This run uses the IHP SG13G2 PDK with a modified .lib file. The gates' delay, capacitance and power values were changed, so the results differ from those of the original IHP SG13G2. The other PDK files (.lef, .gds, wire RC) are unchanged.

**src/rtl/dumbrv_gpio_pkg.sv**
```systemverilog
// Shared constants for the dumbrv GPIO peripheral: register offsets,
// EN field split, stray access size encodings and small mask helpers.
package dumbrv_gpio_pkg;

  // Register word offsets, addr[4:2]
  localparam logic [2:0] REG_DIN  = 3'd0;
  localparam logic [2:0] REG_DOUT = 3'd1;
  localparam logic [2:0] REG_OE   = 3'd2;
  localparam logic [2:0] REG_SET  = 3'd3;
  localparam logic [2:0] REG_CLR  = 3'd4;
  localparam logic [2:0] REG_TGL  = 3'd5;
  localparam logic [2:0] REG_EN   = 3'd6;
  localparam logic [2:0] REG_PEND = 3'd7;

  // EN register: rise enables in [15:0], fall enables from this bit up
  localparam int EN_FALL_LSB = 16;

  // stray_size_i encodings (bytes per access)
  localparam logic [2:0] SIZE_BYTE = 3'd1;
  localparam logic [2:0] SIZE_HALF = 3'd2;
  localparam logic [2:0] SIZE_WORD = 3'd4;

  // Implemented EN bits: only pins 0..15 can have edge enables
  function automatic logic [31:0] en_mask(input int width);
    logic [31:0] m;
    m = '0;
    for (int i = 0; i < EN_FALL_LSB; i++) begin
      if (i < width) begin
        m[i]               = 1'b1;
        m[EN_FALL_LSB + i] = 1'b1;
      end
    end
    return m;
  endfunction

  // Read-data mask for a given access size; unsupported sizes read 0
  function automatic logic [31:0] size_mask(input logic [2:0] size);
    logic [31:0] m;
    case (size)
      SIZE_BYTE: m = 32'h0000_00FF;
      SIZE_HALF: m = 32'h0000_FFFF;
      SIZE_WORD: m = 32'hFFFF_FFFF;
      default:   m = 32'h0000_0000;
    endcase
    return m;
  endfunction

  function automatic logic size_ok(input logic [2:0] size);
    return (size == SIZE_BYTE) || (size == SIZE_HALF) || (size == SIZE_WORD);
  endfunction

endpackage

```
**src/rtl/dumbrv_gpio_irq_if.sv**
```systemverilog
// Stray memory bus request/response bundle as seen by a peripheral.
interface dumbrv_gpio_irq_if;
  logic        stray_en_i;
  logic        stray_wr_i;
  logic [15:0] stray_addr_i;
  logic [2:0]  stray_size_i;
  logic [31:0] stray_data_i;
  logic [31:0] stray_data_o;
  logic        stray_done_o;

  // Requester side (core or testbench)
  modport master (
    output stray_en_i, stray_wr_i, stray_addr_i, stray_size_i, stray_data_i,
    input  stray_data_o, stray_done_o
  );

  // Peripheral side
  modport slave (
    input  stray_en_i, stray_wr_i, stray_addr_i, stray_size_i, stray_data_i,
    output stray_data_o, stray_done_o
  );
endinterface

```
**src/rtl/dumbrv_gpio_sync.sv**
```systemverilog
// Input synchroniser, one-cycle delayed copy and edge detection.
// Edges are held off until the chain has filled after reset so that a pin
// sitting high through reset does not look like a rising edge.
module dumbrv_gpio_sync #(
  parameter int WIDTH       = 8,
  parameter int SYNC_STAGES = 2
) (
  input  logic             clk,
  input  logic             rst_n,
  input  logic [WIDTH-1:0] i_async,
  output logic [WIDTH-1:0] o_s,
  output logic [WIDTH-1:0] o_rise,
  output logic [WIDTH-1:0] o_fall
);

  localparam int PRIME = SYNC_STAGES + 1;
  localparam int CW    = $clog2(PRIME + 1);

  logic [WIDTH-1:0] r_sync [SYNC_STAGES];
  logic [WIDTH-1:0] r_s_d;
  logic [CW-1:0]    r_prime;
  logic [WIDTH-1:0] w_s;
  logic             w_primed;

  assign w_s      = r_sync[SYNC_STAGES-1];
  assign w_primed = (r_prime == CW'(PRIME));

  // Synchroniser chain plus delayed copy of the synchronised value
  always_ff @(posedge clk or negedge rst_n) begin
    if (!rst_n) begin
      for (int k = 0; k < SYNC_STAGES; k++) r_sync[k] <= '0;
      r_s_d <= '0;
    end else begin
      r_sync[0] <= i_async;
      for (int k = 1; k < SYNC_STAGES; k++) r_sync[k] <= r_sync[k-1];
      r_s_d <= w_s;
    end
  end

  // Saturating prime counter; edges are valid once it reaches PRIME
  always_ff @(posedge clk or negedge rst_n) begin
    if (!rst_n) begin
      r_prime <= '0;
    end else if (!w_primed) begin
      r_prime <= r_prime + CW'(1);
    end
  end

  assign o_s    = w_s;
  assign o_rise = w_primed ? (w_s & ~r_s_d) : '0;
  assign o_fall = w_primed ? (~w_s & r_s_d) : '0;

endmodule

```
**src/rtl/dumbrv_gpio_irq.sv**
```systemverilog
// GPIO peripheral on the dumbrv stray bus: direction/data registers with
// atomic SET/CLR/TGL, synchronised inputs, edge-triggered sticky pending
// flags and a single level interrupt.
module dumbrv_gpio_irq
  import dumbrv_gpio_pkg::*;
#(
  parameter int               WIDTH       = 8,
  parameter logic [15:0]      BASE        = 16'hFFE0,
  parameter int               SYNC_STAGES = 2,
  parameter logic [WIDTH-1:0] RESET_OUT   = '0
) (
  input  logic                 clk,
  input  logic                 rst_n,
  dumbrv_gpio_irq_if.slave     bus,
  input  logic [WIDTH-1:0]     gpio_i,
  output logic [WIDTH-1:0]     gpio_o,
  output logic [WIDTH-1:0]     gpio_oe_o,
  output logic                 irq_o
);

  localparam int          NIRQ    = (WIDTH < EN_FALL_LSB) ? WIDTH : EN_FALL_LSB;
  localparam logic [31:0] EN_MASK = en_mask(WIDTH);

  logic [WIDTH-1:0] r_dout;
  logic [WIDTH-1:0] r_oe;
  logic [31:0]      r_en;
  logic [WIDTH-1:0] r_pend;
  logic             r_done;
  logic [31:0]      r_rdata;

  logic [WIDTH-1:0] w_s;
  logic [WIDTH-1:0] w_rise;
  logic [WIDTH-1:0] w_fall;
  logic [WIDTH-1:0] w_rise_en;
  logic [WIDTH-1:0] w_fall_en;

  logic [1:0]       w_off;
  logic [2:0]       w_word;
  logic             w_in_win;
  logic             w_accept;
  logic             w_hit;
  logic             w_wr;
  logic             w_rd;
  logic [3:0]       w_lane;
  logic [31:0]      w_bmask;
  logic [31:0]      w_wd;
  logic [WIDTH-1:0] w_wd_n;
  logic [WIDTH-1:0] w_bm_n;
  logic [31:0]      w_rmux;
  logic [31:0]      w_rdata;

  logic [WIDTH-1:0] w_dout_nx;
  logic [WIDTH-1:0] w_oe_nx;
  logic [31:0]      w_en_nx;
  logic [WIDTH-1:0] w_pend_clr;
  logic [WIDTH-1:0] w_pend_set;

  dumbrv_gpio_sync #(
    .WIDTH       (WIDTH),
    .SYNC_STAGES (SYNC_STAGES)
  ) u_sync (
    .clk     (clk),
    .rst_n   (rst_n),
    .i_async (gpio_i),
    .o_s     (w_s),
    .o_rise  (w_rise),
    .o_fall  (w_fall)
  );

  // Per-pin edge enables; pins at or above EN_FALL_LSB have no IRQ
  for (genvar gi = 0; gi < WIDTH; gi++) begin : g_en
    if (gi < NIRQ) begin : g_irq
      assign w_rise_en[gi] = r_en[gi];
      assign w_fall_en[gi] = r_en[EN_FALL_LSB + gi];
    end else begin : g_noirq
      assign w_rise_en[gi] = 1'b0;
      assign w_fall_en[gi] = 1'b0;
    end
  end

  assign w_off    = bus.stray_addr_i[1:0];
  assign w_word   = bus.stray_addr_i[4:2];
  assign w_in_win = (bus.stray_addr_i[15:5] == BASE[15:5]);
  assign w_accept = bus.stray_en_i & ~r_done;
  assign w_hit    = w_accept & w_in_win & size_ok(bus.stray_size_i);
  assign w_wr     = w_hit & bus.stray_wr_i;
  assign w_rd     = w_hit & ~bus.stray_wr_i;

  // Byte-lane selection; accesses that run past byte 3 are truncated
  always_comb begin
    w_lane = '0;
    for (int k = 0; k < 4; k++) begin
      if ((k >= int'(w_off)) && (k < int'(w_off) + int'(bus.stray_size_i))) begin
        w_lane[k] = 1'b1;
      end
    end
    for (int k = 0; k < 4; k++) begin
      w_bmask[8*k +: 8] = {8{w_lane[k]}};
    end
  end

  // Right-aligned write data steered onto the selected lanes
  assign w_wd   = (bus.stray_data_i << {w_off, 3'b000}) & w_bmask;
  assign w_wd_n = w_wd[WIDTH-1:0];
  assign w_bm_n = w_bmask[WIDTH-1:0];

  // Read mux, then shift down to the access offset and trim to size
  always_comb begin
    w_rmux = '0;
    case (w_word)
      REG_DIN:  w_rmux = 32'(w_s);
      REG_DOUT: w_rmux = 32'(r_dout);
      REG_OE:   w_rmux = 32'(r_oe);
      REG_EN:   w_rmux = r_en;
      REG_PEND: w_rmux = 32'(r_pend);
      default:  w_rmux = '0;
    endcase
    w_rdata = (w_rmux >> {w_off, 3'b000}) & size_mask(bus.stray_size_i);
  end

  // Next-state for the writable registers
  always_comb begin
    w_dout_nx  = r_dout;
    w_oe_nx    = r_oe;
    w_en_nx    = r_en;
    w_pend_clr = '0;
    if (w_wr) begin
      case (w_word)
        REG_DOUT: w_dout_nx  = (r_dout & ~w_bm_n) | w_wd_n;
        REG_OE:   w_oe_nx    = (r_oe & ~w_bm_n) | w_wd_n;
        REG_SET:  w_dout_nx  = r_dout | w_wd_n;
        REG_CLR:  w_dout_nx  = r_dout & ~w_wd_n;
        REG_TGL:  w_dout_nx  = r_dout ^ w_wd_n;
        REG_EN:   w_en_nx    = ((r_en & ~w_bmask) | w_wd) & EN_MASK;
        REG_PEND: w_pend_clr = w_wd_n;
        default:  w_dout_nx  = r_dout;
      endcase
    end
  end

  // An enabled edge in the same cycle as a W1C keeps the flag set
  assign w_pend_set = (w_rise & w_rise_en) | (w_fall & w_fall_en);

  // Register file, pending flags and single-cycle response
  always_ff @(posedge clk or negedge rst_n) begin
    if (!rst_n) begin
      r_dout  <= RESET_OUT;
      r_oe    <= '0;
      r_en    <= '0;
      r_pend  <= '0;
      r_done  <= 1'b0;
      r_rdata <= '0;
    end else begin
      r_dout  <= w_dout_nx;
      r_oe    <= w_oe_nx;
      r_en    <= w_en_nx;
      r_pend  <= (r_pend & ~w_pend_clr) | w_pend_set;
      r_done  <= w_accept;
      r_rdata <= w_rd ? w_rdata : '0;
    end
  end

  assign bus.stray_done_o = r_done;
  assign bus.stray_data_o = r_rdata;
  assign gpio_o           = r_dout;
  assign gpio_oe_o        = r_oe;
  assign irq_o            = |(r_pend & (w_rise_en | w_fall_en));

endmodule

```
**src/flat_wrapper.sv**
```systemverilog
// flat-port wrapper written by rule: the top's interface ports become plain ports
module dumbrv_gpio_irq_flat import dumbrv_gpio_pkg::*;
#(
  parameter int               WIDTH       = 8,
  parameter logic [15:0]      BASE        = 16'hFFE0,
  parameter int               SYNC_STAGES = 2,
  parameter logic [WIDTH-1:0] RESET_OUT   = '0
)
  (clk, rst_n, gpio_i, gpio_o, gpio_oe_o, irq_o, bus_stray_en_i, bus_stray_wr_i, bus_stray_addr_i, bus_stray_size_i, bus_stray_data_i, bus_stray_data_o, bus_stray_done_o);
  dumbrv_gpio_irq_if bus_i ();
  input  logic clk;
  input  logic rst_n;
  input  logic [WIDTH-1:0] gpio_i;
  output logic [WIDTH-1:0] gpio_o;
  output logic [WIDTH-1:0] gpio_oe_o;
  output logic irq_o;
  input wire logic [$bits(bus_i.stray_en_i)-1:0] bus_stray_en_i;
  input wire logic [$bits(bus_i.stray_wr_i)-1:0] bus_stray_wr_i;
  input wire logic [$bits(bus_i.stray_addr_i)-1:0] bus_stray_addr_i;
  input wire logic [$bits(bus_i.stray_size_i)-1:0] bus_stray_size_i;
  input wire logic [$bits(bus_i.stray_data_i)-1:0] bus_stray_data_i;
  output wire logic [$bits(bus_i.stray_data_o)-1:0] bus_stray_data_o;
  output wire logic [$bits(bus_i.stray_done_o)-1:0] bus_stray_done_o;
  assign bus_i.stray_en_i = bus_stray_en_i;
  assign bus_i.stray_wr_i = bus_stray_wr_i;
  assign bus_i.stray_addr_i = bus_stray_addr_i;
  assign bus_i.stray_size_i = bus_stray_size_i;
  assign bus_i.stray_data_i = bus_stray_data_i;
  assign bus_stray_data_o = bus_i.stray_data_o;
  assign bus_stray_done_o = bus_i.stray_done_o;
  dumbrv_gpio_irq #(.WIDTH(WIDTH), .BASE(BASE), .SYNC_STAGES(SYNC_STAGES), .RESET_OUT(RESET_OUT)) u_core (.clk(clk), .rst_n(rst_n), .bus(bus_i), .gpio_i(gpio_i), .gpio_o(gpio_o), .gpio_oe_o(gpio_oe_o), .irq_o(irq_o));
endmodule
```
**config.mk**
```make
export PLATFORM = ihp-sg13g2
export DESIGN_NAME = dumbrv_gpio_irq_flat
export DESIGN_NICKNAME = d
export VERILOG_FILES = /design/src/rtl/dumbrv_gpio_pkg.sv /design/src/rtl/dumbrv_gpio_irq_if.sv /design/src/rtl/dumbrv_gpio_sync.sv /design/src/rtl/dumbrv_gpio_irq.sv /design/src/flat_wrapper.sv
export SDC_FILE = /design/constraint.sdc
export NUM_CORES = 1
export LEC_CHECK = 0
export BUFFER_PORTS_ARGS = -buffer_cell sg13g2_buf_2
export CELL_PAD_IN_SITES_DETAIL_PLACEMENT = 0
export CELL_PAD_IN_SITES_GLOBAL_PLACEMENT = 1
export CORE_ASPECT_RATIO = 0.6
export CORE_MARGIN = 35
export CORE_UTILIZATION = 39
export DETAILED_ROUTE_END_ITERATION = 8
export LIB_FILES = /design/modified/sg13g2_stdcell_typ_1p20V_25C.lib
export PLACE_DENSITY = 0.76
export SYNTH_ARGS = -nofsm -noshare
export SYNTH_HDL_FRONTEND = slang
export SYNTH_SLANG_ARGS = --single-unit
export TNS_END_PERCENT = 5
```
**constraint.sdc**
```tcl
create_clock -name clk -period 1.6 [get_ports clk]
set_clock_uncertainty 0.15 [all_clocks]
set_input_delay 0.24 -clock clk [delete_from_list [all_inputs] [get_ports clk]]
set_output_delay 0.24 -clock clk [all_outputs]
set_load 0.01 [all_outputs]
```
**ihp-sg13g2_excerpts/config.mk**
```make
# Some lines of ihp-sg13g2/config.mk
# The design's config.mk overrides what is set with ?=.
export DONT_USE_CELLS += \
sg13g2_lgcp_1 \
sg13g2_sighold \
sg13g2_slgcp_1 \
sg13g2_dfrbp_2
export CORE_MARGIN ?= 17.5
export PLACE_DENSITY ?= 0.65
export MIN_ROUTING_LAYER    ?= Metal2
export MAX_ROUTING_LAYER    ?= Metal5
```
**ihp-sg13g2_excerpts/tech.lef**
```lef
# Some lines of ihp-sg13g2/lef/sg13g2_tech.lef
LAYER Metal1
  TYPE ROUTING ;
  DIRECTION HORIZONTAL ;
  PITCH 0.42 ;
  WIDTH 0.16 ;
END Metal1
LAYER Metal2
  TYPE ROUTING ;
  DIRECTION VERTICAL ;
  PITCH 0.48 ;
  WIDTH 0.20 ;
END Metal2
LAYER Metal3
  TYPE ROUTING ;
  DIRECTION HORIZONTAL ;
  PITCH 0.42 ;
  WIDTH 0.20 ;
END Metal3
LAYER Metal4
  TYPE ROUTING ;
  DIRECTION VERTICAL ;
  PITCH 0.48 ;
  WIDTH 0.20 ;
END Metal4
LAYER Metal5
  TYPE ROUTING ;
  DIRECTION HORIZONTAL ;
  PITCH 0.42 ;
  WIDTH 0.20 ;
END Metal5
# Some lines of ihp-sg13g2/lef/sg13g2_stdcell.lef
SITE CoreSite
  CLASS CORE ;
  SIZE 0.48 BY 3.78 ;
END CoreSite
```
**ihp-sg13g2_excerpts/setRC.tcl**
```tcl
# Some lines of ihp-sg13g2/setRC.tcl
# kohm/um and pF/um, for estimates until the routed wires are extracted.
set_layer_rc -layer Metal2 -resistance 2.53519E-03 -capacitance 1.69121E-04
set_layer_rc -layer Metal3 -resistance 1.54329E-03 -capacitance 1.82832E-04
set_layer_rc -layer Metal4 -resistance 6.31424E-04 -capacitance 1.66454E-04
set_layer_rc -layer Metal5 -resistance 6.84051E-04 -capacitance 8.57431E-05
set_wire_rc -signal -resistance 2.07259E-03 -capacitance 1.73072E-04
set_wire_rc -clock -resistance 2.48603E-03 -capacitance 1.44812E-04
```
**ihp-sg13g2_excerpts/modified/cells.lib**
```liberty
/* modified .lib (not the original values) */
/* An excerpt, not the whole library; the values are the modified ones that the flow read. It holds,
   for a selection of cell families, the type with the most instances after synthesis (run 1). Some
   cells of the worst setup path after layout (run 1) are included. Delay tables are given for some
   arcs of that path, cut to the rows and columns near its slews and loads. Further tables are
   examples, with their first few index points only. Other cells, attributes and tables are omitted.
   */
/* /design/modified/sg13g2_stdcell_typ_1p20V_25C.lib (modified) */
library (sg13g2_stdcell_typ_1p20V_25C) {
  delay_model : table_lookup;
  capacitive_load_unit (1,pf);
  leakage_power_unit : "1pW";
  time_unit : "1ns";
  voltage_unit : "1V";
  nom_voltage : 1.2;
  power_lut_template (POWER_7x7ds1) {
    variable_1 : input_transition_time;
    variable_2 : total_output_net_capacitance;
  }
  lu_table_template (TIMING_DELAY_7x7ds1) {
    variable_1 : input_net_transition;
    variable_2 : total_output_net_capacitance;
  }
  power_lut_template (passive_POWER_7x1ds1) {
    variable_1 : input_transition_time;
  }
  cell (sg13g2_a21oi_1) {
    area : 9.072;
    cell_leakage_power : 262.152;
    pin (Y) {
      direction : "output";
      function : "!((A1*A2)+B1)";
      max_capacitance : 0.3;
      timing () {
        related_pin : "A1";
        timing_sense : negative_unate;
        timing_type : combinational;
        cell_rise (TIMING_DELAY_7x7ds1) {
          index_1 ("0.0186, 0.0966");
          index_2 ("0.001, 0.0234");
          values ( \
            "0.0487866, 0.185851", \
            "0.0755537, 0.219608" \
          );
        }
      }
    }
    pin (A1) {
      direction : "input";
      capacitance : 0.00400851;
    }
    pin (A2) {
      direction : "input";
      capacitance : 0.00405582;
    }
    pin (B1) {
      direction : "input";
      capacitance : 0.00382813;
    }
  }
  cell (sg13g2_and2_1) {
    area : 9.072;
    cell_leakage_power : 178.893;
    pin (X) {
      direction : "output";
      function : "(A*B)";
      max_capacitance : 0.3;
      timing () {
        related_pin : "A";
        timing_sense : positive_unate;
        timing_type : combinational;
        cell_rise (TIMING_DELAY_7x7ds1) {
          index_1 ("0.0186, 0.0966, 0.174");
          index_2 ("0.001, 0.0234, 0.039");
          values ( \
            "0.0749162, 0.152643, 0.202027", \
            "0.111291, 0.190117, 0.239415", \
            "0.13516, 0.21492, 0.264474" \
          );
        }
      }
    }
    pin (A) {
      direction : "input";
      capacitance : 0.00343246;
    }
    pin (B) {
      direction : "input";
      capacitance : 0.00342376;
    }
  }
  cell (sg13g2_buf_1) {
    area : 7.2576;
    cell_leakage_power : 168.785;
    pin (X) {
      direction : "output";
      function : "A";
      max_capacitance : 0.3;
    }
    pin (A) {
      direction : "input";
      capacitance : 0.00319138;
    }
  }
  cell (sg13g2_buf_2) {
    area : 9.072;
    pin (X) {
      direction : "output";
      function : "A";
      max_capacitance : 0.6;
      timing () {
        related_pin : "A";
        timing_sense : positive_unate;
        timing_type : combinational;
        cell_fall (TIMING_DELAY_7x7ds1) {
          index_1 ("0.0186, 0.0966");
          index_2 ("0.001, 0.0468");
          values ( \
            "0.0702049, 0.140953", \
            "0.111928, 0.184171" \
          );
        }
      }
    }
    pin (A) {
      direction : "input";
      capacitance : 0.00369316;
    }
  }
  cell (sg13g2_dfrbpq_1) {
    area : 48.9888;
    cell_leakage_power : 842.351;
    pin (Q) {
      direction : "output";
      function : "IQ";
      max_capacitance : 0.3;
    }
    pin (CLK) {
      direction : "input";
      capacitance : 0.00274198;
      internal_power () {
        rise_power (passive_POWER_7x1ds1) {
          index_1 ("0.0186, 0.0966");
          values ( \
            "0.00994212, 0.00959445" \
          );
        }
      }
    }
    pin (D) {
      direction : "input";
      capacitance : 0.00140542;
    }
    pin (RESET_B) {
      direction : "input";
      capacitance : 0.00503579;
    }
    ff (IQ,IQN) {
      clear : "RESET_B'";
      clocked_on : "CLK";
      next_state : "D";
    }
  }
  cell (sg13g2_dfrbpq_2) {
    area : 50.8032;
    pin (Q) {
      direction : "output";
      function : "IQ";
      max_capacitance : 0.6;
      timing () {
        related_pin : "CLK";
        timing_sense : non_unate;
        timing_type : rising_edge;
        cell_fall (TIMING_DELAY_7x7ds1) {
          index_1 ("0.0186, 0.0966, 0.174");
          index_2 ("0.001, 0.0468, 0.078");
          values ( \
            "0.156788, 0.215419, 0.248374", \
            "0.192111, 0.250674, 0.283665", \
            "0.215907, 0.274465, 0.30746" \
          );
        }
      }
    }
    pin (CLK) {
      direction : "input";
      capacitance : 0.00275127;
    }
    pin (D) {
      direction : "input";
      capacitance : 0.00140905;
    }
    pin (RESET_B) {
      direction : "input";
      capacitance : 0.00507941;
    }
    ff (IQ,IQN) {
      clear : "RESET_B'";
      clocked_on : "CLK";
      next_state : "D";
    }
  }
  cell (sg13g2_inv_1) {
    area : 5.4432;
    cell_leakage_power : 147.427;
    pin (Y) {
      direction : "output";
      function : "!(A)";
      max_capacitance : 0.3;
      timing () {
        related_pin : "A";
        timing_sense : negative_unate;
        timing_type : combinational;
        cell_rise (TIMING_DELAY_7x7ds1) {
          index_1 ("0.0186, 0.0966, 0.174");
          index_2 ("0.001, 0.0234");
          values ( \
            "0.0156292, 0.0645216", \
            "0.0302734, 0.096808", \
            "0.0375891, 0.122383" \
          );
        }
      }
    }
    pin (A) {
      direction : "input";
      capacitance : 0.00361299;
    }
  }
  cell (sg13g2_mux2_1) {
    area : 18.144;
    cell_leakage_power : 376.899;
    pin (X) {
      direction : "output";
      function : "(!S*A0)+(S*A1)";
      max_capacitance : 0.3;
      timing () {
        related_pin : "A0";
        timing_sense : positive_unate;
        timing_type : combinational;
        cell_rise (TIMING_DELAY_7x7ds1) {
          index_1 ("0.0186, 0.0966, 0.174");
          index_2 ("0.001, 0.0234");
          values ( \
            "0.06221, 0.117818", \
            "0.0901744, 0.146045", \
            "0.109204, 0.165778" \
          );
        }
      }
      internal_power () {
        related_pin : "S";
        rise_power (POWER_7x7ds1) {
          index_1 ("0.0186, 0.0966, 0.174");
          index_2 ("0.001, 0.0234, 0.039");
          values ( \
            "0.00780602, 0.00813334, 0.00815699", \
            "0.00772747, 0.00803819, 0.00808841", \
            "0.00770064, 0.00795047, 0.00800344" \
          );
        }
      }
    }
    pin (A0) {
      direction : "input";
      capacitance : 0.00264152;
    }
    pin (A1) {
      direction : "input";
      capacitance : 0.00274038;
    }
    pin (S) {
      direction : "input";
      capacitance : 0.00479779;
    }
  }
  cell (sg13g2_nand2_1) {
    area : 7.2576;
    cell_leakage_power : 129.993;
    pin (Y) {
      direction : "output";
      function : "!(A*B)";
      max_capacitance : 0.3;
    }
    pin (A) {
      direction : "input";
      capacitance : 0.00343426;
    }
    pin (B) {
      direction : "input";
      capacitance : 0.00354396;
    }
  }
  cell (sg13g2_nand4_1) {
    area : 10.8864;
    pin (Y) {
      direction : "output";
      function : "!(A*B*C*D)";
      max_capacitance : 0.3;
      timing () {
        related_pin : "A";
        timing_sense : negative_unate;
        timing_type : combinational;
        cell_fall (TIMING_DELAY_7x7ds1) {
          index_1 ("0.174, 0.3294, 0.6408");
          index_2 ("0.001, 0.0234");
          values ( \
            "0.124078, 0.369349", \
            "0.156239, 0.442645", \
            "0.203359, 0.559207" \
          );
        }
      }
    }
    pin (A) {
      direction : "input";
      capacitance : 0.00341653;
    }
    pin (B) {
      direction : "input";
      capacitance : 0.0035823;
    }
    pin (C) {
      direction : "input";
      capacitance : 0.00360459;
    }
    pin (D) {
      direction : "input";
      capacitance : 0.00356921;
    }
  }
  cell (sg13g2_nor4_1) {
    area : 10.8864;
    cell_leakage_power : 149.643;
    pin (Y) {
      direction : "output";
      function : "!(A+B+C+D)";
      max_capacitance : 0.3;
      timing () {
        related_pin : "A";
        timing_sense : negative_unate;
        timing_type : combinational;
        cell_rise (TIMING_DELAY_7x7ds1) {
          index_1 ("0.0186, 0.0966, 0.174");
          index_2 ("0.001, 0.0234, 0.039");
          values ( \
            "0.12514, 0.41321, 0.611248", \
            "0.152454, 0.441367, 0.639905", \
            "0.170653, 0.462221, 0.661152" \
          );
        }
      }
    }
    pin (A) {
      direction : "input";
      capacitance : 0.00412171;
    }
    pin (B) {
      direction : "input";
      capacitance : 0.00414414;
    }
    pin (C) {
      direction : "input";
      capacitance : 0.00410182;
    }
    pin (D) {
      direction : "input";
      capacitance : 0.00390897;
    }
  }
  cell (sg13g2_o21ai_1) {
    area : 9.072;
    cell_leakage_power : 233.018;
    pin (Y) {
      direction : "output";
      function : "!((A1+A2)*B1)";
      max_capacitance : 0.3;
      timing () {
        related_pin : "A1";
        timing_sense : negative_unate;
        timing_type : combinational;
        cell_rise (TIMING_DELAY_7x7ds1) {
          index_1 ("0.0186, 0.0966");
          index_2 ("0.001, 0.0234");
          values ( \
            "0.0701836, 0.234808", \
            "0.100116, 0.268834" \
          );
        }
      }
      internal_power () {
        related_pin : "B1";
        rise_power (POWER_7x7ds1) {
          index_1 ("0.0186, 0.0966, 0.174");
          index_2 ("0.001, 0.0234");
          values ( \
            "0.00126008, 0.0016422", \
            "0.00114597, 0.00146658", \
            "0.00125629, 0.00135895" \
          );
        }
      }
    }
    pin (A1) {
      direction : "input";
      capacitance : 0.00337155;
    }
    pin (A2) {
      direction : "input";
      capacitance : 0.0033406;
    }
    pin (B1) {
      direction : "input";
      capacitance : 0.00320963;
    }
  }
  cell (sg13g2_or2_1) {
    area : 9.072;
    cell_leakage_power : 218.3;
    pin (X) {
      direction : "output";
      function : "(A+B)";
      max_capacitance : 0.3;
      timing () {
        related_pin : "A";
        timing_sense : positive_unate;
        timing_type : combinational;
        cell_fall (TIMING_DELAY_7x7ds1) {
          index_1 ("0.0966, 0.174, 0.3294");
          index_2 ("0.001, 0.0234");
          values ( \
            "0.151389, 0.232572", \
            "0.176818, 0.260088", \
            "0.213695, 0.301202" \
          );
        }
      }
    }
    pin (A) {
      direction : "input";
      capacitance : 0.00340687;
    }
    pin (B) {
      direction : "input";
      capacitance : 0.00317003;
    }
  }
  cell (sg13g2_tielo) {
    area : 7.2576;
    cell_leakage_power : 62.4758;
    pin (L_LO) {
      direction : "output";
      function : "0";
    }
  }
  cell (sg13g2_xor2_1) {
    area : 14.5152;
    cell_leakage_power : 408.446;
    pin (X) {
      direction : "output";
      function : "(A^B)";
      max_capacitance : 0.3;
      timing () {
        related_pin : "A";
        timing_sense : non_unate;
        timing_type : combinational;
        cell_rise (TIMING_DELAY_7x7ds1) {
          index_1 ("0.0186, 0.0966");
          index_2 ("0.001, 0.0234");
          values ( \
            "0.046981, 0.152534", \
            "0.0698717, 0.179014" \
          );
        }
      }
    }
    pin (A) {
      direction : "input";
      capacitance : 0.00574527;
    }
    pin (B) {
      direction : "input";
      capacitance : 0.00513561;
    }
  }
}
```
(results with the modified .lib)
# == Use of the excerpt's cells after synthesis (run 1) ==
# synth_cells_by_type
lib_cell,count,area_um2
dfrbpq_1,91,4458.0
o21ai_1,50,453.6
a21oi_1,33,299.4
mux2_1,32,580.6
buf_1,25,181.4
nand2_1,25,181.4
nor4_1,18,196.0
inv_1,14,76.2
and2_1,10,90.7
or2_1,10,90.7
nand4_1,7,76.2
buf_2,5,45.4
xor2_1,2,29.0
tielo,1,7.3
types not in the excerpt (14),100,1044.2
total,423,7810.1

# == Slew, load and delay along the final worst setup path (run 1) ==
# With extracted wires. A load is pins plus wire; the timer also models wire resistance, so a delay can differ from the table's value at that load.
# layout_path_start
path_type,reg-to-output
launch_clock_arrival_ns,0.4099
# layout_path_arcs
lib_cell,arc,edge_in_out,wire_delay_in_ns,in_slew_ns,load_pF,cell_delay_ns,out_arrival_ns
dfrbpq_2,CLK to Q,rise to fall,0.0000,0.0392,0.0106,0.1784,0.5882
o21ai_1,A1 to Y,fall to rise,0.0002,0.0281,0.0152,0.1784,0.7668
nand4_1,A to Y,rise to fall,0.0004,0.1876,0.0086,0.2107,0.9778
or2_1,A to X,fall to fall,0.0001,0.1781,0.0091,0.2080,1.1860
buf_2,A to X,fall to fall,0.0002,0.0579,0.0135,0.1107,1.2968
# layout_path_end
arrival_ns,1.2971
required_ns,1.2100
slack_ns,-0.0871

(results with the modified .lib)
==> results of run 1 <==
-- cell usage in the layout (no fill, tap or decap) --
cell / n
dlygate4sd3_1: 34
nand3_1: 13
nand2_1: 25
o21ai_1: 50
nand3b_1: 2
dfrbpq_2: 4
nor4_2: 1
buf_2: 104
dfrbpq_1: 87
buf_8: 9
or3_1: 2
or2_1: 10
nor4_1: 17
a21oi_1: 33
inv_1: 14
a22oi_1: 24
mux2_2: 1
nor2_2: 1
buf_1: 55
buf_4: 11
buf_16: 16
xor2_1: 2
nand4_1: 7
and2_1: 10
nor2b_1: 17
mux2_1: 32
nor2_1: 17
and4_1: 1
or4_1: 2
nand2b_1: 3
a221oi_1: 9
nor3_1: 2
tielo: 8
-- worst max-delay path by stage --
stage	from	endpoint	slack [ns]
finish	u_core.r_en[16]	irq_o	-0.09
detailed placement	bus_stray_addr_i[7]	u_core.bus.stray_data_o[8]	-0.20
global placement	bus_stray_addr_i[7]	u_core.bus.stray_data_o[20]	-0.14
global route	u_core.r_en[16]	irq_o	-0.21
floorplan	bus_stray_addr_i[7]	u_core.bus.stray_data_o[12]	-0.01
CTS	u_core.r_en[16]	irq_o	-0.15
-- flip-flops by register name, summed over array words and instances (netlist names) --
name and count:
u_core.bus.stray_data_o 24, u_core.u_sync.r_sync 8, u_core.gpio_oe_o 8, u_core.u_sync.r_s_d 8
u_core.r_pend 8, u_core.gpio_o 8, u_core.u_sync.r_prime 2, u_core.r_en 16
u_core.u_sync.o_s 8, u_core.bus.stray_done_o 1
-- timing repair --
item | 4_1_cts | 5_1_grt
pin swaps | 3 | 3
hold buffers | 34 | 0
setup buffers | 1 | 0
endpoints found under the hold margin | 35 | 0
endpoints found under the setup margin | 1 | 34
gates resized for setup | 3 | 2
-- kinds of logic after synthesis --
| family | share of synthesized area [%] |
|---|---|
| AND/OR/NAND/NOR | 15.1 |
| buffers and inverters | 4.99 |
| XOR/XNOR | 0.372 |
| multiplexers | 7.69 |
| AO/OA/AOI/OAI | 14.6 |
| flip-flops | 57.1 |
| other | 0.0929 |
-- tightest hold or removal path, stage by stage --
cell	delay, ns
buf_2	0.08
a21oi_1	0.09
o21ai_1	0.06
mux2_1	0.09
-- power groups by stage --
stage                     registers (uW)  clock network (uW)  logic (uW)
after global routing                2750                1870         331
after floorplan                     2780                   0         116
final                               2750                1770         301
after global placement              2780                   0         251
after CTS                           2750                1800         298
after detailed placement            2780                   0         259
-- final cells by class --
class / count / area [sq um] / share of cell area (%)
clock buffers: 22 / 786 / 7.44
inverters: 14 / 76.2 / 0.722
multi-input cells: 281 / 2970 / 28.1
flip-flops and latches: 91 / 4470 / 42.3
tie cells: 8 / 58.1 / 0.550
repair buffers: 207 / 2210 / 20.9
-- stage by stage --
step / utilization [%] / area, sq um / TNS, ns / power (uW) / instances
floorplan: - / 7860 / -0.311 / 2900 / 430
global placement: 47.6 / 9200 / -4.31 / 3030 / 566
detailed placement: 47.6 / 9200 / -7.43 / 3040 / 566
CTS: 54.6 / 10500 / -0.147 / 4850 / 623
global route: 54.7 / 10600 / -0.207 / 4960 / 623
finish: 54.7 / 10600 / -0.0871 / 4820 / 623
-- per-layer routing --
metal,vias up,GRT usage [%]
Metal2,1733,14.1
Metal4,2,0.0579
Metal5,-,0
Metal1,1981,-
Metal3,96,11.0
==> results.py, run 1 <==
metrics = {
    "outcome": {
        "status": "finished with violations",
        "violations": "fanout limit, setup timing",
    },
    "final_layout": {
        "fin_nets": 683,
        "antenna_cells": 0,
        "drive_above_1_share_pct": 23.6,
        "area_growth_pct": 35.2,
        "fill_cells": 1029,
    },
    "drt": {
        "wl_metal2_um": 10300,
        "metal4_length_um": 598,
        "dr.pass1.iters": 4,
        "drc_errors": 0,
        "drt-total-wl_um": 21100,
        "top_layer": "Metal5",
        "wl_per_cell_um": 33.8,
        "drt-initial-drc-count": 165,
        "metal3_length_um": 10100,
        "viasPerCell": 6.12,
        "vias": 3812,
        "antenna_left": 0,
    },
    "timing": {
        "fmax_mhz": 593,
        "final.period_utilization_pct": 105,
        "worst_slew_pin_slew_ns": 0.409,
        "drv_fanout": 1,
        "hold_viol": 0,
        "fin_hold_ws_ns": 0.0268,
        "layout_setup_ws_ns": -0.0871,
        "report.final.slew_viol_count": 0,
        "timing.slew.headroom_pct": 83.7,
        "min_period_ns": 1.69,
        "grt_setup_unrepaired": "true",
        "finalSetupViolCount": 1,
    },
    "critical_path": {
        "cp_slowest_cell": "nand4_1",
        "reg2reg_depth": 5,
        "timing.rr.start": "u_core.bus.stray_done_o",
        "start_kind": "flop",
        "path_delay_family": "simple AND/OR/NAND/NOR gates",
        "r2r_setup_slack_ns": 0.09,
        "rr_endpoint": "u_core.bus.stray_data_o[20]",
        "cp_data_required_time_ns": 1.21,
        "cp-end-kind": "primary output",
        "critical_path.max_stage_delay_ns": 0.21,
        "cp.depth": 4,
        "crit_buf_inv": 1,
        "path_class": "reg -> out",
        "critPathArrivalTime_ns": 1.30,
        "crit_fanout": 2,
        "crit_chain": "o21ai_1 -> nand4_1 -> or2_1 -> buf_2",
    },
    "power": {
        "switchingPower_uw": 1020,
        "intPower_uw": 3800,
        "power.density_nw_per_um2": 457,
        "seq_power_share_pct": 57.1,
        "ir_worst_vdd_v": 0.00620,
        "leakagePower_uw": 0.765,
        "switching_share_pct": 21.2,
        "comb_power_share_pct": 6.2,
        "pwr-share-clk_pct": 36.7,
    },
    "hold_path": {
        "hold_start": "bus_stray_data_i[19]",
        "hold_class": "in -> reg",
        "min_path_cells": 4,
        "hold_path_end": "u_core.r_en[19]",
    },
    "global_route": {
        "antenna_found_initial": 0,
        "grt_use_total_pct": 6.21,
        "grt_pass1_wl_um": 30900,
        "grt_pass1_vias": 4081,
        "grt.overflow.total": 0,
        "grt_max_degree": 17,
    },
    "logic_synthesis": {
        "syn_inst": 423,
        "avgSynthCellArea_sq_um": 18.5,
        "ys_types": 28,
        "yosysTopAreaCell": "dfrbpq_1",
        "ys_warn_count": 1,
        "yosys-top-cells-count": "91 x dfrbpq_1, 50 x o21ai_1, 33 x a21oi_1",
        "ys_seq_area_share_pct": 57.1,
        "synth_area_sq_um": 7810,
        "post-synth-top-count-cell": "dfrbpq_1",
        "synth-seq-cells": 91,
        "synth_top_area_share_pct": 57.1,
        "synth_area_leaders": "dfrbpq_1 57%, mux2_1 7.4%, o21ai_1 5.8%",
        "ys.flop_type": "dfrbpq_1",
    },
    "clocking": {
        "cts_tree": "done",
        "numCtsBuffers": 17,
        "clock_path_buffers": 2,
        "path_clk_slew_ns": 0.04,
        "clkSinkCount": 91,
        "clock-root-buffer": "buf_8",
        "clock_latency_ns": 0.41,
        "h-tree-depth": 4,
    },
    "placement": {
        "pre_cts_slack_ns": -0.199,
        "dpl.hpwl_um": 16900,
        "portBuffers": 96,
        "gp_congestion": 0.558,
    },
    "floorplanning": {
        "start_util_pct": 40.5,
        "dieArea_sq_um": 45400,
        "num_io_pins": 113,
        "num_rows": 28,
        "die_width_um": 253,
        "coreArea_sq_um": 19300,
        "fp.dieH_um": 180,
        "n_tap_cell": 0,
    },
    "run": {
        "cap_violations": 0,
    },
}
Note: power is estimated with default switching activity, not from simulation.
==> run 2: changes to the inputs <==
--- a/config.mk
+++ b/config.mk
@@ -17,4 +17,4 @@
 export SYNTH_ARGS = -nofsm -noshare
 export SYNTH_HDL_FRONTEND = slang
 export SYNTH_SLANG_ARGS = --single-unit
-export TNS_END_PERCENT = 5
+export TNS_END_PERCENT = 30
(results with the modified .lib)
==> results.py, run 2 (synthesis gave the netlist of run 1 again) <==
metrics = {
    "timing": {
        "worst_slew_pin_slew_ns": 0.393,
        "timing.slew.headroom_pct": 84.3,
        "drv_fanout": 1,
        "fmax_mhz": 598,
        "grt_setup_unrepaired": "true",
        "setup_tns_ns": -0.0899,
        "hold_viol": 0,
        "final.period_utilization_pct": 105,
        "report.final.slew_viol_count": 0,
        "min_period_ns": 1.67,
        "layout_setup_ws_ns": -0.0725,
        "finalSetupViolCount": 3,
    },
    "clocking": {
        "cts_tree": "done",
        "clock-root-buffer": "buf_8",
        "path_clk_slew_ns": 0.04,
        "h-tree-depth": 4,
        "numCtsBuffers": 17,
        "clkSinkCount": 91,
        "clock_latency_ns": 0.41,
        "clock_path_buffers": 2,
    },
    "global_route": {
        "grt_use_total_pct": 6.05,
        "antenna_found_initial": 0,
        "grt.overflow.total": 0,
        "grt_pass1_vias": 4125,
        "grt_max_degree": 17,
        "grt_pass1_wl_um": 30500,
    },
    "run": {
        "cap_violations": 0,
    },
    "placement": {
        "placed_area_sq_um": 9260,
        "dpl.hpwl_um": 16400,
        "gp_congestion": 0.560,
        "portBuffers": 96,
    },
    "critical_path": {
        "start_kind": "flop",
        "crit_fanout": 2,
        "cp_data_required_time_ns": 1.21,
        "path_class": "reg -> out",
        "cp-end-kind": "primary output",
        "critPathArrivalTime_ns": 1.28,
    },
    "drt": {
        "wl_metal2_um": 10400,
        "dr.pass1.iters": 4,
        "drc_errors": 0,
        "metal4_length_um": 624,
        "vias": 3872,
        "drt-initial-drc-count": 161,
        "viasPerCell": 6.14,
        "top_layer": "Metal5",
        "metal3_length_um": 10000,
        "wl_per_cell_um": 33.5,
        "antenna_left": 0,
        "drt-total-wl_um": 21100,
    },
    "final_layout": {
        "final_common_cell": "buf_2",
        "final_area_sq_um": 10800,
        "largest_register_ffs": 24,
        "fin_nets": 691,
        "antenna_cells": 0,
        "seqCellArea_sq_um": 4470,
        "mostFrequentLayoutCells": "111 x buf_2, 86 x dfrbpq_1, 57 x buf_1",
        "multi_input_area_sq_um": 3120,
        "area_growth_pct": 38.8,
        "drive_above_1_share_pct": 27.6,
        "fill_cells": 1023,
    },
    "outcome": {
        "violations": "fanout limit, setup timing",
        "status": "finished with violations",
    },
    "floorplanning": {
        "num_rows": 28,
        "coreArea_sq_um": 19300,
        "start_util_pct": 40.5,
        "n_tap_cell": 0,
        "dieArea_sq_um": 45400,
        "num_io_pins": 113,
        "die_width_um": 253,
        "fp.dieH_um": 180,
    },
    "power": {
        "power.density_nw_per_um2": 446,
        "ir_worst_vdd_v": 0.00552,
        "leakagePower_uw": 0.747,
    },
    "hold_path": {
        "hold_class": "in -> async",
    },
}
[run 2: changes by cell type in the layout (fill, tap and decap cells not counted), sizes merged]
cell,previous run,this run
dlygate4sd3,34,29
buf,195,208
[run 2: cell type report]
type | instances | share of cell area (%)
multi-input combinational | 281 | 28.7
inverter | 14 | 0.703
timing repair buffer | 215 | 21.6
sequential | 91 | 41.2
tie | 8 | 0.535
clock buffer | 22 | 7.25
[run 2: power breakdown]
group	switching, uW	internal [uW]
Clock	822	953
Combinational	197	108
Sequential	12.9	2740
[run 2: what timing repair did]
item | in CTS | in global routing
gates resized for setup | 4 | 24
hold buffers | 29 | 0
endpoints found under the hold margin | 33 | 0
pin swaps | 5 | 17
setup buffers | 1 | 10
endpoints found under the setup margin | 4 | 33
[run 2: critical path, stage by stage (launching register included)]
cell and delay (ns):
dfrbpq_2 0.18, o21ai_1 0.14, nand4_1 0.22, or2_1 0.22
buf_2 0.11
[run 2: layer usage]
metal	vias to the layer above	GRT usage, %
Metal5	-	0
Metal4	6	0.203
Metal3	109	10.7
Metal2	1763	13.7
Metal1	1994	-
[run 2: final timing paths]
check                                               from                          end  slack (ns)  depth (start not counted)
max in group asynchronous                          rst_n         u_core.u_sync.o_s[0]        0.90                          3
worst min-delay path                               rst_n      u_core.bus.stray_done_o        0.01                          1
worst min register to register  u_core.u_sync.r_sync[13]         u_core.u_sync.o_s[5]        0.03                          0
worst max register to register   u_core.bus.stray_done_o  u_core.bus.stray_data_o[10]       -0.01                          6
worst max-delay path                      u_core.r_en[0]                        irq_o       -0.07                          4
min in group clk                u_core.u_sync.r_sync[13]         u_core.u_sync.o_s[5]        0.03                          0
[run 2: through the flow]
step / hold WS [ns] / setup WS [ns] / total power, uW / std cells / util, %
finish: 0.0119 / -0.0725 / 4830 / 631 / 56.2
global route: 0.00580 / -0.169 / 4970 / 631 / 56.2
CTS: 0.00126 / -0.117 / 4850 / 621 / 54.6
detailed placement: 0.0236 / -0.199 / 3040 / 569 / 48.0
global placement: 0.0230 / -0.233 / 3040 / 569 / 48.0
floorplan: 0.0222 / -0.0141 / 2900 / 430 / -
==> run 3: changes to the inputs <==
--- a/config.mk
+++ b/config.mk
@@ -10,10 +10,11 @@
 export CELL_PAD_IN_SITES_GLOBAL_PLACEMENT = 1
 export CORE_ASPECT_RATIO = 0.6
 export CORE_MARGIN = 35
-export CORE_UTILIZATION = 39
+export CORE_UTILIZATION = 40
+export CTS_BUF_LIST = sg13g2_buf_8
 export DETAILED_ROUTE_END_ITERATION = 8
 export LIB_FILES = /design/modified/sg13g2_stdcell_typ_1p20V_25C.lib
-export PLACE_DENSITY = 0.76
+export PLACE_DENSITY = 0.78
 export SYNTH_ARGS = -nofsm -noshare
 export SYNTH_HDL_FRONTEND = slang
 export SYNTH_SLANG_ARGS = --single-unit
(results with the modified .lib)
==> results.py, run 3 (synthesis gave the netlist of run 1 again) <==
metrics = {
    "outcome": {
        "status": "finished with violations",
        "violations": "fanout limit",
    },
    "drt": {
        "viasPerCell": 6.19,
        "drt-total-wl_um": 20500,
        "dr.pass1.iters": 4,
        "wl_per_cell_um": 34.2,
        "drc_errors": 0,
        "vias": 3713,
        "antenna_left": 0,
        "drt-initial-drc-count": 138,
    },
    "critical_path": {
        "crit_buf_inv": 1,
        "critical_path.max_stage_delay_ns": 0.20,
        "cp-end-kind": "primary output",
        "path_class": "reg -> out",
        "cp_data_required_time_ns": 1.21,
        "r2r_setup_slack_ns": 0.08,
        "reg2reg_depth": 6,
        "crit_chain": "o21ai_1 -> nand4_1 -> or2_1 -> buf_2",
        "rr_endpoint": "u_core.bus.stray_data_o[9]",
        "path_delay_family": "simple AND/OR/NAND/NOR gates",
        "timing.rr.start": "u_core.bus.stray_done_o",
        "critPathArrivalTime_ns": 1.16,
        "cp_slowest_cell": "dfrbpq_1",
        "start_kind": "flop",
        "crit_fanout": 4,
    },
    "hold_path": {
        "hold_start": "bus_stray_data_i[5]",
        "hold_path_end": "u_core.r_en[5]",
        "min_path_cells": 2,
        "hold_class": "in -> reg",
    },
    "timing": {
        "hold_viol": 0,
        "layout_setup_ws_ns": 0.0490,
        "worst_slew_pin_slew_ns": 0.374,
        "fmax_mhz": 645,
        "fin_hold_ws_ns": 0.0259,
        "min_period_ns": 1.55,
        "grt_setup_unrepaired": "true",
        "timing.slew.headroom_pct": 85.1,
        "finalSetupViolCount": 0,
        "report.final.slew_viol_count": 0,
        "drv_fanout": 1,
        "final.period_utilization_pct": 96.9,
    },
    "floorplanning": {
        "coreArea_sq_um": 18400,
        "num_rows": 27,
        "fp.dieH_um": 178,
        "num_io_pins": 113,
        "n_tap_cell": 0,
        "die_width_um": 250,
        "dieArea_sq_um": 44600,
        "start_util_pct": 42.5,
    },
    "placement": {
        "gp_congestion": 0.557,
        "dp_cells": 563,
        "placed_area_sq_um": 9170,
        "portBuffers": 96,
        "pre_cts_slack_ns": -0.206,
        "dpl.hpwl_um": 16500,
    },
    "final_layout": {
        "finalNonFillerCells": 600,
        "antenna_cells": 0,
        "fill_cells": 1021,
        "final_area_sq_um": 9930,
        "area_growth_pct": 27.2,
        "mostFrequentLayoutCells": "113 x buf_2, 90 x dfrbpq_1, 50 x o21ai_1",
        "largest_register_ffs": 24,
        "drive_above_1_share_pct": 26.3,
        "final_common_cell": "buf_2",
        "fin_nets": 660,
    },
    "clocking": {
        "path_clk_slew_ns": 0.04,
        "h-tree-depth": 4,
        "clock-root-buffer": "buf_8",
        "numCtsBuffers": 17,
        "cts_tree": "done",
        "clock_path_buffers": 2,
        "clkSinkCount": 91,
        "clock_latency_ns": 0.31,
    },
    "power": {
        "leakagePower_uw": 0.712,
        "power.density_nw_per_um2": 418,
        "ir_worst_vdd_v": 0.00683,
    },
    "global_route": {
        "grt.overflow.total": 0,
        "antenna_found_initial": 0,
        "grt_use_total_pct": 6.02,
        "grt_max_degree": 17,
        "grt_pass1_vias": 3919,
        "grt_pass1_wl_um": 29500,
    },
    "run": {
        "cap_violations": 0,
    },
}
## run 3: area by class of cell
cell class | instances | area (sq um) | area share [%]
clock buffer | 17 | 401 | 4.04
tie | 8 | 58.1 | 0.584
inverter | 14 | 76.2 | 0.767
multi-input combinational | 281 | 3030 | 30.5
sequential | 91 | 4460 | 44.9
clock inverter | 5 | 27.2 | 0.274
timing repair buffer | 184 | 1880 | 18.9
## run 3: worst max-delay path by stage
stage / startpoint / to / depth (start not counted)
floorplan: bus_stray_addr_i[7] / u_core.bus.stray_data_o[12] / 6
global route: u_core.r_en[21] / irq_o / 4
finish: u_core.r_en[1] / irq_o / 4
detailed placement: bus_stray_addr_i[8] / u_core.bus.stray_data_o[8] / 6
global placement: bus_stray_addr_i[7] / u_core.bus.stray_data_o[23] / 6
CTS: u_core.r_en[22] / irq_o / 4
## run 3: layer usage
layer   global-route usage, %  up-vias  routed length (um)
Metal1                      -     1928                   -
Metal2                   13.4     1701               10000
Metal3                   10.9       82                9910
Metal4                      0        2                 545
Metal5                      0        -                   9
## run 3: power by group
| group | switching (uW) | total [uW] | internal (uW) |
|---|---|---|---|
| Sequential | 13.4 | 2750 | 2740 |
| Combinational | 185 | 275 | 89.8 |
| Clock | 643 | 1130 | 483 |
## run 3: per-stage QoR
stage / TNS [ns] / power [uW] / util [%]
3_5_place_dp: -6.64 / 3040 / 49.9
5_1_grt: -0.0527 / 4270 / 54.1
4_1_cts: 0 / 4160 / 53.4
6_report: 0 / 4150 / 54.1
2_1_floorplan: -0.311 / 2900 / -
3_3_place_gp: -5.41 / 3030 / 49.9
## run 3: what timing repair did
item                                    in CTS  in global routing
resized for setup                            0                 10
endpoints found under the setup margin       8                 34
cloned                                       0                  0
pin swaps                                    2                  7
hold buffers                                13                  1
setup buffers                                0                  1
endpoints found under the hold margin       17                  1
